[src/rtl/rf_write_arbiter.sv]
// Round-robin arbiter for the shared register-file write port.
// One request accepted per cycle; the write pulse to the register file is registered. Writes to x0 are accepted but produce no write.
module rf_write_arbiter #(
  parameter int NUM_REQ = 4,
  parameter int XLEN    = 32,
  parameter int ADDR_W  = 5,
  parameter int IDX_W   = $clog2(NUM_REQ)
) (
  input  logic                      clk,
  input  logic                      rst_n,
  input  logic [NUM_REQ-1:0]        req_valid_i,
  input  logic [NUM_REQ*ADDR_W-1:0] req_addr_i,
  input  logic [NUM_REQ*XLEN-1:0]   req_data_i,
  output logic [NUM_REQ-1:0]        req_ready_o,
  output logic                      rf_wr_en_o,
  output logic [ADDR_W-1:0]         rf_addr_o,
  output logic [XLEN-1:0]           rf_data_o,
  output logic [IDX_W-1:0]          grant_idx_o
);

  logic [IDX_W-1:0]  ptr_q;
  logic [IDX_W-1:0]  win_idx;
  logic [IDX_W-1:0]  cand_idx;
  logic              win_found;
  logic [NUM_REQ-1:0] grant;
  logic [ADDR_W-1:0] addr_arr [NUM_REQ];
  logic [XLEN-1:0]   data_arr [NUM_REQ];

  always_comb begin
    for (int unsigned k = 0; k < NUM_REQ; k++) begin
      addr_arr[k] = req_addr_i[k*ADDR_W +: ADDR_W];
      data_arr[k] = req_data_i[k*XLEN +: XLEN];
    end
  end

  // Search starts just after the last winner and wraps; first valid wins.
  always_comb begin
    win_found = 1'b0;
    win_idx   = '0;
    cand_idx  = '0;
    grant     = '0;
    for (int unsigned i = 1; i <= NUM_REQ; i++) begin
      cand_idx = IDX_W'((32'(ptr_q) + i) % NUM_REQ);
      if (!win_found && req_valid_i[cand_idx]) begin
        win_found = 1'b1;
        win_idx   = cand_idx;
      end
    end
    if (win_found) begin
      grant[win_idx] = 1'b1;
    end
  end

  assign req_ready_o = rst_n ? grant : '0;

  always_ff @(posedge clk or negedge rst_n) begin
    if (!rst_n) begin
      ptr_q       <= IDX_W'(NUM_REQ - 1);
      rf_wr_en_o  <= 1'b0;
      rf_addr_o   <= '0;
      rf_data_o   <= '0;
      grant_idx_o <= '0;
    end else if (win_found) begin
      ptr_q       <= win_idx;
      rf_wr_en_o  <= (addr_arr[win_idx] != '0);
      rf_addr_o   <= addr_arr[win_idx];
      rf_data_o   <= data_arr[win_idx];
      grant_idx_o <= win_idx;
    end else begin
      rf_wr_en_o  <= 1'b0;
    end
  end

endmodule

[config.mk]
export PLATFORM = ihp-sg13g2
export DESIGN_NAME = rf_write_arbiter
export DESIGN_NICKNAME = d
export VERILOG_FILES = /design/src/rtl/rf_write_arbiter.sv
export SDC_FILE = /design/constraint.sdc
export NUM_CORES = 1
export LEC_CHECK = 0
export BUFFER_PORTS_ARGS = -buffer_cell sg13g2_buf_2
export CAP_MARGIN = 30
export CORE_ASPECT_RATIO = 0.8
export CORE_MARGIN = 20
export CORE_UTILIZATION = 48
export DETAILED_ROUTE_END_ITERATION = 7
export PLACE_DENSITY = 0.9
export SLEW_MARGIN = 25
export SYNTH_ARGS = -nofsm -noshare
export SYNTH_HDL_FRONTEND = slang
export SYNTH_SLANG_ARGS = --single-unit
export TNS_END_PERCENT = 10
[constraint.sdc]
create_clock -name clk -period 2.8 [get_ports clk]
set_input_delay 0.56 -clock clk [delete_from_list [all_inputs] [get_ports clk]]
set_output_delay 0.56 -clock clk [all_outputs]
set_load 0.05 [all_outputs]
==> impl_metrics.tcl, run 1 <==
set metrics [dict create \
    yosys.cell_types.count 22 \
    max_slew_margin 0.818 \
    fin_cells 390 \
    period_needed_ns 2.28 \
    ant_nets 0 \
    power_density_nw_per_um2 380 \
    num_vias 2206 \
    path_depth 7 \
    area_delta_synth_final_pct 40.3 \
    cts_made_buffers 9 \
    postCtsSetupBuffers 0 \
    fin_skew_ns 0.00195 \
    path_buf_inv 4 \
    seq_power_share 0.447 \
    reg2regPathDepth 8 \
    layout-drive-gt1-share 0.533 \
    initial_utilization 0.515 \
    p_switching_mw 0.795 \
    fmax_mhz 438 \
    cap_violations 0 \
    power_frac_comb 0.450 \
    die_h_um 129 \
    syn_area_per_cell_um2 28.7 \
    syn_area_um2 4730 \
    switching_share 0.316 \
    r2r_end "rf_addr_o[1]" \
    crit_chain "buf_2 -> inv_1 -> o21ai_1 -> a221oi_1 -> inv_1 -> nor4_1 -> buf_2" \
    metal3WireLength_mm 5.77 \
    grt_usage 0.0958 \
    fp-row-count 22 \
    path_class "in -> out" \
    tightestPinTransition_ns 0.457 \
    die_w_um 151 \
    io_pins 198 \
    core_area_um2 9180 \
    drc 0 \
    clk_path_buf_depth 2 \
    hold_depth 1 \
    gp_congestion 0.602 \
    finalWirelength_mm 13.7 \
    fin_setup_tns_ns 0 \
    clk_pin_slew_ns 0.04 \
    hold_buffers 0 \
    final_nets 540 \
    start_kind "primary input" \
    synth_seq_cells 42 \
    p_leak_nw 213 \
    seq_area_frac_synth 0.435 \
    crit_required_ns 2.24 \
    rrSetupSlack_ns 0.86 \
    syn_nets 319 \
    syn_inst 165 \
    dp_hpwl_mm 12.3 \
    grt.overflow.total 0 \
    status "completed" \
    dr.first_iter.drc_count 105 \
    clock-sinks 42 \
    clkPwrFrac 0.103 \
    grt_pass1_wl_mm 19.6 \
    crit_family "buffers and inverters" \
    wl_metal2_mm 7.77 \
    post_cts_resized 0 \
    clock_latency_ns 0.23 \
    metal4_length_um 172 \
    drv_fanout 0 \
    grt_max_degree 9 \
    peakVddDrop_uv 3680 \
    grt_pass1_vias 2465 \
    dp_cells 375 \
    cts_max_level 3 \
    hp-class "reg -> reg" \
    path_max_fanout 5 \
    holdPathEnd "grant_idx_o[1]" \
    cp_slowest_cell "a221oi_1" \
    wl_per_cell_um 35.2 \
    rr_startpoint "ptr_q[0]" \
    cts_tree "done" \
    antenna_found_initial 0 \
    synth_warnings 1 \
    layout_common_cells "199 x buf_2, 42 x dfrbpq_1, 38 x mux4_1, 38 x mux2_1, 26 x buf_1" \
    period_share 0.815 \
    worstHoldStart "grant_idx_o[1]" \
    crit_path_max_incr_delay_ns 0.41 \
    setup_viol 0 \
    hold_viol_final 0 \
    cp-end-kind "output pin" \
    cts_root_buf "buf_4" \
    p_int_mw 1.72 \
    die_area_um2 19400 \
    drv_slew 0 \
    dr.pass1.iters 4 \
    portBuffers 197 \
    antennaDiodeCount 0 \
    cp_data_arrival_time_ns 1.72 \
    tap_cells 0 \
    rsz0062_at_grt "false" \
    final_common_cell "buf_2" \
    vias_per_cell 5.66 \
]
kinds of logic (layout without fill, tap and decap cells):
kind of cell | after synthesis | after routing | synth area share
buffers and inverters | 19 | 244 | 0.0579
DFF | 42 | 42 | 0.435
muxes | 76 | 76 | 0.452
AOI/OAI and AO/OA | 9 | 9 | 0.0192
and+or+nand+nor | 19 | 19 | 0.0357
worst max-delay path by stage:
stage                     endpoint            from  slack (ns)
floorplan           req_ready_o[0]  req_valid_i[3]        0.45
global placement      rf_addr_o[1]  req_valid_i[3]        0.52
detailed placement    rf_addr_o[1]  req_valid_i[3]        0.43
CTS                 req_ready_o[0]  req_valid_i[3]        0.52
global route        req_ready_o[0]  req_valid_i[3]        0.43
finish              req_ready_o[0]  req_valid_i[3]        0.52
cell type report:
| cell class | count | area (um^2) |
|---|---|---|
| clock buffer | 9 | 131 |
| clock inverter | 6 | 32.7 |
| fill | 402 | 2550 |
| inverter | 4 | 21.8 |
| multi-input combinational | 104 | 2400 |
| sequential | 42 | 2060 |
| timing repair buffer | 225 | 1990 |
state kept, by name, summed over array words and instances (netlist names):
name and count:
rf_data_o 32, rf_wr_en_o 1, ptr_q 2, grant_idx_o 2
rf_addr_o 5
Yosys cell counts:
library cell	number	area [um^2]
a21oi_1	4	36.3
nor3_1	5	45.4
buf_1	3	21.8
buf_16	1	45.4
nor4_1	1	10.9
a221oi_1	1	14.5
a21o_1	1	12.7
buf_8	4	94.3
o21ai_1	3	27.2
mux2_1	38	689
nand2_1	3	21.8
mux4_1	38	1450
nor2_1	4	29.0
buf_4	5	72.6
nor2b_1	1	9.07
nand2b_1	1	9.07
or2_1	1	9.07
dfrbpq_1	42	2060
nand3_1	1	9.07
buf_2	2	18.1
inv_1	4	21.8
and3_1	2	25.4
metal layers:
layer,part of all wire,vias to the layer above,global-route usage
Metal5,0,-,0
Metal4,0.013,0,0
Metal3,0.42,28,0.144
Metal2,0.57,991,0.252
Metal1,-,1187,-
through the flow:
stage	power, mW	hold slack, ns	area [um^2]	util	worst slack [ns]
global placement	2.25	0.299	6470	0.705	0.522
detailed placement	2.28	0.309	6470	0.705	0.432
CTS	2.54	0.322	6630	0.723	0.520
finish	2.52	0.317	6630	0.723	0.518
floorplan	1.99	0.283	4730	-	0.450
global route	2.62	0.331	6630	0.723	0.431
power groups by stage:
stage / logic (mW) / registers [mW] / clock network (mW)
2_1_floorplan: 0.564 / 1.43 / 0
3_3_place_gp: 1.12 / 1.13 / 0
3_5_place_dp: 1.14 / 1.14 / 0
4_1_cts: 1.14 / 1.13 / 0.264
5_1_grt: 1.19 / 1.14 / 0.289
6_report: 1.13 / 1.13 / 0.260
Note: power is estimated with default switching activity, not from simulation.
==> inputs of run 2 (changes only) <==
--- a/config.mk
+++ b/config.mk
@@ -5,13 +5,14 @@
 export SDC_FILE = /design/constraint.sdc
 export NUM_CORES = 1
 export LEC_CHECK = 0
+export ABC_AREA = 1
 export BUFFER_PORTS_ARGS = -buffer_cell sg13g2_buf_2
 export CAP_MARGIN = 30
 export CORE_ASPECT_RATIO = 0.8
 export CORE_MARGIN = 20
-export CORE_UTILIZATION = 48
+export CORE_UTILIZATION = 41
 export DETAILED_ROUTE_END_ITERATION = 7
-export PLACE_DENSITY = 0.9
+export PLACE_DENSITY = 0.81
 export SLEW_MARGIN = 25
 export SYNTH_ARGS = -nofsm -noshare
 export SYNTH_HDL_FRONTEND = slang
==> constraint.sdc (replaced) <==
create_clock -name clk -period 1.9 [get_ports clk]
set_input_delay 0.38 -clock clk [delete_from_list [all_inputs] [get_ports clk]]
set_output_delay 0.38 -clock clk [all_outputs]
set_load 0.05 [all_outputs]
==> run 2 against run 1 <==
Compared with the run above:
- worst setup slack worse by 0.43 ns
- clock skew up 0.0032 ns
- hold slack got worse by 0.023 ns
- highest routed layer unchanged
- global-route usage hardly changed
- first-iteration DRC count is 120% higher
- sequential share of layout area fell by 2.2 points
- via count grew 53%
- synthesized cell count grew 110%
- wire length is 22% higher
- largest cell class unchanged
==> impl_metrics.tcl, run 2 <==
set metrics [dict create \
    wl_per_cell_um 28.0 \
    core_area_um2 11500 \
    top_regs "rf_data_o x32, rf_addr_o x5" \
    final_nets 747 \
    ant_nets 0 \
    grt_pass1_vias 3409 \
    seq_area_frac_synth 0.420 \
    layout_common_cells "201 x buf_2, 53 x nand2_1, 49 x a21oi_1" \
    vias_per_cell 5.64 \
    dr.pass1.iters 4 \
    ys_top_cells_by_area "dfrbpq_1 42%, a22oi_1 9.3%, a21oi_1 9.1%" \
    grt_usage 0.0962 \
    cp_data_arrival_time_ns 1.43 \
    cap_violations 0 \
    fillerInstances 669 \
    path_max_fanout 8 \
    hp-class "reg -> reg" \
    crit_family "simple AND/OR/NAND/NOR gates" \
    synth_xor_area_frac 0.00592 \
    syn_nets 501 \
    num_vias 3370 \
    rr_startpoint "ptr_q[0]" \
    crit_chain "buf_8 -> inv_8 -> nand2_1 -> nand2_2 -> nor2_2 -> nor2_2 -> nand2_1 -> nand3_1 -> buf_2 -> nor3_1 -> buf_4" \
    rrSetupSlack_ns 0.18 \
    synth_warnings 1 \
    synth_top_cell_by_area "dfrbpq_1" \
    dp_cells 572 \
    cp-end-kind "output pin" \
    fin_cells 597 \
    largest_register "rf_data_o" \
    synth_seq_cells 42 \
    fin_ws_ns 0.0899 \
    dp_hpwl_mm 14.3 \
    drv_slew 0 \
    setup_viol 0 \
    hold_buffers 0 \
    initial_utilization 0.426 \
    syn_inst 347 \
    finalWirelength_mm 16.7 \
    dr.first_iter.drc_count 226 \
    fin_skew_ns 0.00511 \
    drc 0 \
    die_w_um 162 \
    cp_slowest_cell "dfrbpq_2" \
    die_area_um2 22400 \
    path_class "reg -> out" \
    fin_setup_tns_ns 0 \
    largest_reg_flops 32 \
    synth_common_cells "55 x nand2_1, 49 x a21oi_1, 42 x a22oi_1, 42 x dfrbpq_1, 31 x nor2_1" \
    clock_latency_ns 0.23 \
    cts_root_buf "buf_4" \
    r2r_end "rf_data_o[25]" \
    layout-drive-gt1-share 0.405 \
    final_common_cell "buf_2" \
    cts_tree "done" \
    period_share 0.953 \
    gp_congestion 0.628 \
    synth_comb_area_leader "simple AND/OR/NAND/NOR gates" \
    synth_compound_area_frac 0.221 \
    antennaDiodeCount 0 \
    fmax_mhz 552 \
    grt_max_degree 9 \
    drv_fanout 0 \
    fp-row-count 25 \
    tightestPinTransition_ns 0.249 \
    path_depth 11 \
    max_slew_margin 0.901 \
    start_kind "flop" \
    syn_area_um2 4910 \
    period_needed_ns 1.81 \
    status "completed" \
    tap_cells 0 \
    post-place-ws_ns 0.0548 \
    io_pins 198 \
    synthFlopType "dfrbpq_1" \
    synth_top_area_share 0.420 \
    cts_max_level 3 \
    area_delta_synth_final_pct 45.7 \
    hold_viol_final 0 \
    synth.area.mux_share 0.00740 \
    portBuffers 197 \
    utilization 0.620 \
    reg2regPathDepth 14 \
    yosys.cell_types.count 25 \
    endpoint "req_ready_o[1]" \
    rsz0062_at_grt "true" \
    path_buf_inv 4 \
    crit_path_max_incr_delay_ns 0.21 \
    antenna_found_initial 0 \
    syn_area_per_cell_um2 14.1 \
    clock-sinks 42 \
    yosys.area_share.simple 0.271 \
    crit_required_ns 1.52 \
    grt_pass1_wl_mm 24.2 \
    yosysMostFrequentCell "nand2_1" \
    die_h_um 138 \
    clk_path_buf_depth 2 \
    worstSetupStartpoint "ptr_q[0]" \
    cts_made_buffers 9 \
    grt.overflow.total 0 \
    clk_pin_slew_ns 0.04 \
]
==> run 2: cell count changes in the layout (fill, tap and decap cells not counted), moves of 21 or more <==
cell	before	now
nand2_1	3	53
a21oi_1	4	49
a22oi_1	0	42
mux4_1	38	0
mux2_1	38	2
nor2_1	4	29
buf_1	26	48
nand2b_1	1	22
==> run 2: worst register-to-register path: stages (launching register included) <==
cell and delay (ns):
dfrbpq_2 0.21, buf_8 0.09, inv_8 0.03, nand2_1 0.04
nand2_2 0.06, nor2_2 0.11, nor2_2 0.07, nand2_1 0.05
nand3_1 0.14, buf_1 0.11, nor2_2 0.18, buf_1 0.22
a22oi_1 0.12, a21oi_1 0.10, nand2b_1 0.08
==> run 2: area by class of cell <==
cell class | instances | area (um^2) | area share
inverters | 16 | 111 | 0.0155
flip-flops and latches | 42 | 2060 | 0.288
clock buffers | 9 | 131 | 0.0183
repair buffers | 256 | 2320 | 0.324
multi-input cells | 268 | 2490 | 0.349
clock inverters | 6 | 32.7 | 0.00457
==> run 2: cells by family after synthesis <==
kind of cell,count (synthesis)
and+or+nand+nor,160
xor gates and xnor gates,2
buffers and inverters,37
AOI/OAI and AO/OA,104
muxes,2
DFF,42
==> run 2: layer usage <==
layer / wire length (um) / vias up / track usage
Metal3: 7610 / 87 / 0.159
Metal1: - / 1740 / -
Metal4: 425 / 0 / 0
Metal5: 0 / - / 0
Metal2: 8680 / 1543 / 0.234
==> run 2: worst min path at each step <==
stage | slack (ns) | endpoint | from | depth (start not counted)
global placement | 0.28 | grant_idx_o[0] | grant_idx_o[0] | 2
floorplan | 0.36 | ptr_q[1] | ptr_q[1] | 1
finish | 0.29 | grant_idx_o[1] | grant_idx_o[1] | 2
global route | 0.32 | rf_data_o[7] | rf_data_o[7] | 2
detailed placement | 0.28 | grant_idx_o[1] | grant_idx_o[1] | 2
CTS | 0.30 | grant_idx_o[1] | grant_idx_o[1] | 2
==> run 2: timing repair <==
item / 4_1_cts / 5_1_grt
pin swaps: 1 / 2
setup endpoints to repair: 4 / 11
setup buffers: 3 / 7
resized for setup: 3 / 10
==> run 2: metrics by stage <==
stage | hold slack [ns] | instance area [um^2]
floorplan | 0.361 | 4910
global placement | 0.282 | 6850
detailed placement | 0.284 | 6850
CTS | 0.296 | 7050
global route | 0.317 | 7150
finish | 0.295 | 7150
Power of run 2 is left out: the tool's default activity adds up to more than one toggle a clock period on the data nets, which glitch-free logic cannot reach.
==> inputs of run 3 (changes only) <==
--- a/config.mk
+++ b/config.mk
@@ -5,14 +5,14 @@
 export SDC_FILE = /design/constraint.sdc
 export NUM_CORES = 1
 export LEC_CHECK = 0
-export ABC_AREA = 1
 export BUFFER_PORTS_ARGS = -buffer_cell sg13g2_buf_2
 export CAP_MARGIN = 30
 export CORE_ASPECT_RATIO = 0.8
 export CORE_MARGIN = 20
 export CORE_UTILIZATION = 41
+export CTS_BUF_LIST = sg13g2_buf_4
 export DETAILED_ROUTE_END_ITERATION = 7
-export PLACE_DENSITY = 0.81
+export PLACE_DENSITY = 0.82
 export SLEW_MARGIN = 25
 export SYNTH_ARGS = -nofsm -noshare
 export SYNTH_HDL_FRONTEND = slang
==> run 3 against run 2 <==
Compared with the run above:
- non-clock buffer count down 27
- die area decreased by 2.7%
- clock-buffer cell count stayed put
- utilization grew 0.13 points
- first-iteration DRC count is 44% lower
- hold slack gained 0.020 ns
- global-route usage is 1.1 points lower
==> impl_metrics.tcl, run 3 (synthesis results as in run 1) <==
set metrics [dict create \
    die_h_um 136 \
    antenna_found_initial 0 \
    max_slew_margin 0.903 \
    io_pins 198 \
    path_max_fanout 8 \
    drc 0 \
    drv_fanout 0 \
    area_delta_synth_final_pct 42.6 \
    hold_buffers 0 \
    dp_hpwl_mm 12.4 \
    period_needed_ns 1.62 \
    grt_max_degree 9 \
    start_kind "primary input" \
    metal3WireLength_mm 5.68 \
    num_vias 2235 \
    layout_common_cells "204 x buf_2, 42 x dfrbpq_1, 38 x mux4_1, 38 x mux2_1, 21 x buf_1" \
    initial_utilization 0.436 \
    gp_congestion 0.622 \
    top_regs "rf_data_o x32, rf_addr_o x5" \
    peakVddDrop_uv 8740 \
    die_w_um 160 \
    switching_share 0.318 \
    post_cts_resized 0 \
    ant_nets 0 \
    cts_made_buffers 9 \
    fillerInstances 564 \
    crit_required_ns 1.52 \
    fmax_mhz 618 \
    clock_latency_ns 0.23 \
    core_area_um2 10800 \
    layout-drive-gt1-share 0.553 \
    grt_usage 0.0854 \
    path_class "in -> out" \
    setup_viol 0 \
    power_density_nw_per_um2 556 \
    seq_power_share 0.442 \
    postCtsSetupBuffers 0 \
    metal4_length_um 194 \
    p_switching_mw 1.19 \
    antennaDiodeCount 0 \
    p_int_mw 2.56 \
    finalPower_mw 3.75 \
    clkPwrFrac 0.104 \
    power_frac_comb 0.454 \
    dr.first_iter.drc_count 126 \
    cts_root_buf "buf_4" \
    final_common_cell "buf_2" \
    portBuffers 197 \
    fin_skew_ns 0.00521 \
    grt.overflow.total 0 \
    drv_slew 0 \
    post-place-ws_ns 0.0970 \
    status "completed" \
    hold_viol_final 0 \
    rsz0062_at_grt "false" \
    clock-sinks 42 \
    largest_reg_flops 32 \
    dp_cells 379 \
    tightestPinTransition_ns 0.242 \
    grt_pass1_wl_mm 19.7 \
    clk_pin_slew_ns 0.04 \
    final_nets 544 \
    grt_pass1_vias 2442 \
    cap_violations 0 \
    vias_per_cell 5.67 \
    wl_metal2_mm 8.32 \
    cts_tree "done" \
    hp-class "reg -> reg" \
    fin_ws_ns 0.283 \
    p_leak_nw 306 \
    cp-end-kind "output pin" \
    period_share 0.851 \
    dr.pass1.iters 4 \
    cp_data_arrival_time_ns 1.24 \
    cts_max_level 3 \
    clk_path_buf_depth 2 \
    finalWirelength_mm 14.2 \
    fin_cells 394 \
    wl_per_cell_um 36.0 \
    fp-row-count 24 \
    hold_slack_ns 0.315 \
    largest_register "rf_data_o" \
    fin_setup_tns_ns 0 \
    die_area_um2 21800 \
    tap_cells 0 \
]
[run 3: worst paths after layout]
kind | startpoint | endpoint | slack (ns) | cells after the start
setup / recovery | req_valid_i[3] | req_ready_o[2] | 0.28 | 7
hold / removal | grant_idx_o[1] | grant_idx_o[1] | 0.31 | 1
setup reg to reg | ptr_q[0] | rf_data_o[4] | 0.37 | 8
hold reg to reg | grant_idx_o[1] | grant_idx_o[1] | 0.31 | 1
max in group asynchronous | rst_n | rf_data_o[1] | 0.75 | 4
min in group asynchronous | rst_n | rf_data_o[18] | 0.39 | 1
[run 3: area by class of cell]
| type | instances | area [um^2] | share of cell area |
|---|---|---|---|
| Clock buffer | 9 | 131 | 0.0194 |
| Clock inverter | 6 | 32.7 | 0.00484 |
| Inverter | 4 | 21.8 | 0.00323 |
| Multi-Input combinational cell | 104 | 2410 | 0.357 |
| Sequential cell | 42 | 2060 | 0.305 |
| Timing Repair Buffer | 229 | 2090 | 0.310 |
[run 3: worst max-delay path: stages]
cell,delay [ns]
buf_2,0.07
inv_1,0.04
o21ai_1,0.06
a221oi_1,0.20
buf_4,0.19
and3_1,0.14
buf_2,0.15
[run 3: power groups by stage]
stage | sequential [mW] | clock, mW | combinational [mW]
2_1_floorplan | 2.10 | 0 | 0.833
3_3_place_gp | 1.67 | 0 | 1.68
3_5_place_dp | 1.67 | 0 | 1.72
4_1_cts | 1.66 | 0.405 | 1.71
5_1_grt | 1.68 | 0.432 | 1.78
6_report | 1.66 | 0.392 | 1.70
[run 3: metal layers]
layer | GRT usage | vias to the layer above | share of wire
Metal2 | 0.236 | 1011 | 0.59
Metal4 | 0 | 0 | 0.014
Metal1 | - | 1190 | -
Metal5 | 0 | - | 0
Metal3 | 0.122 | 34 | 0.40
[run 3: per-stage QoR]
stage | utilization | area, um^2
after floorplan | - | 4740
after global placement | 0.607 | 6580
after detailed placement | 0.607 | 6580
after CTS | 0.622 | 6740
after global routing | 0.622 | 6740
final | 0.622 | 6740
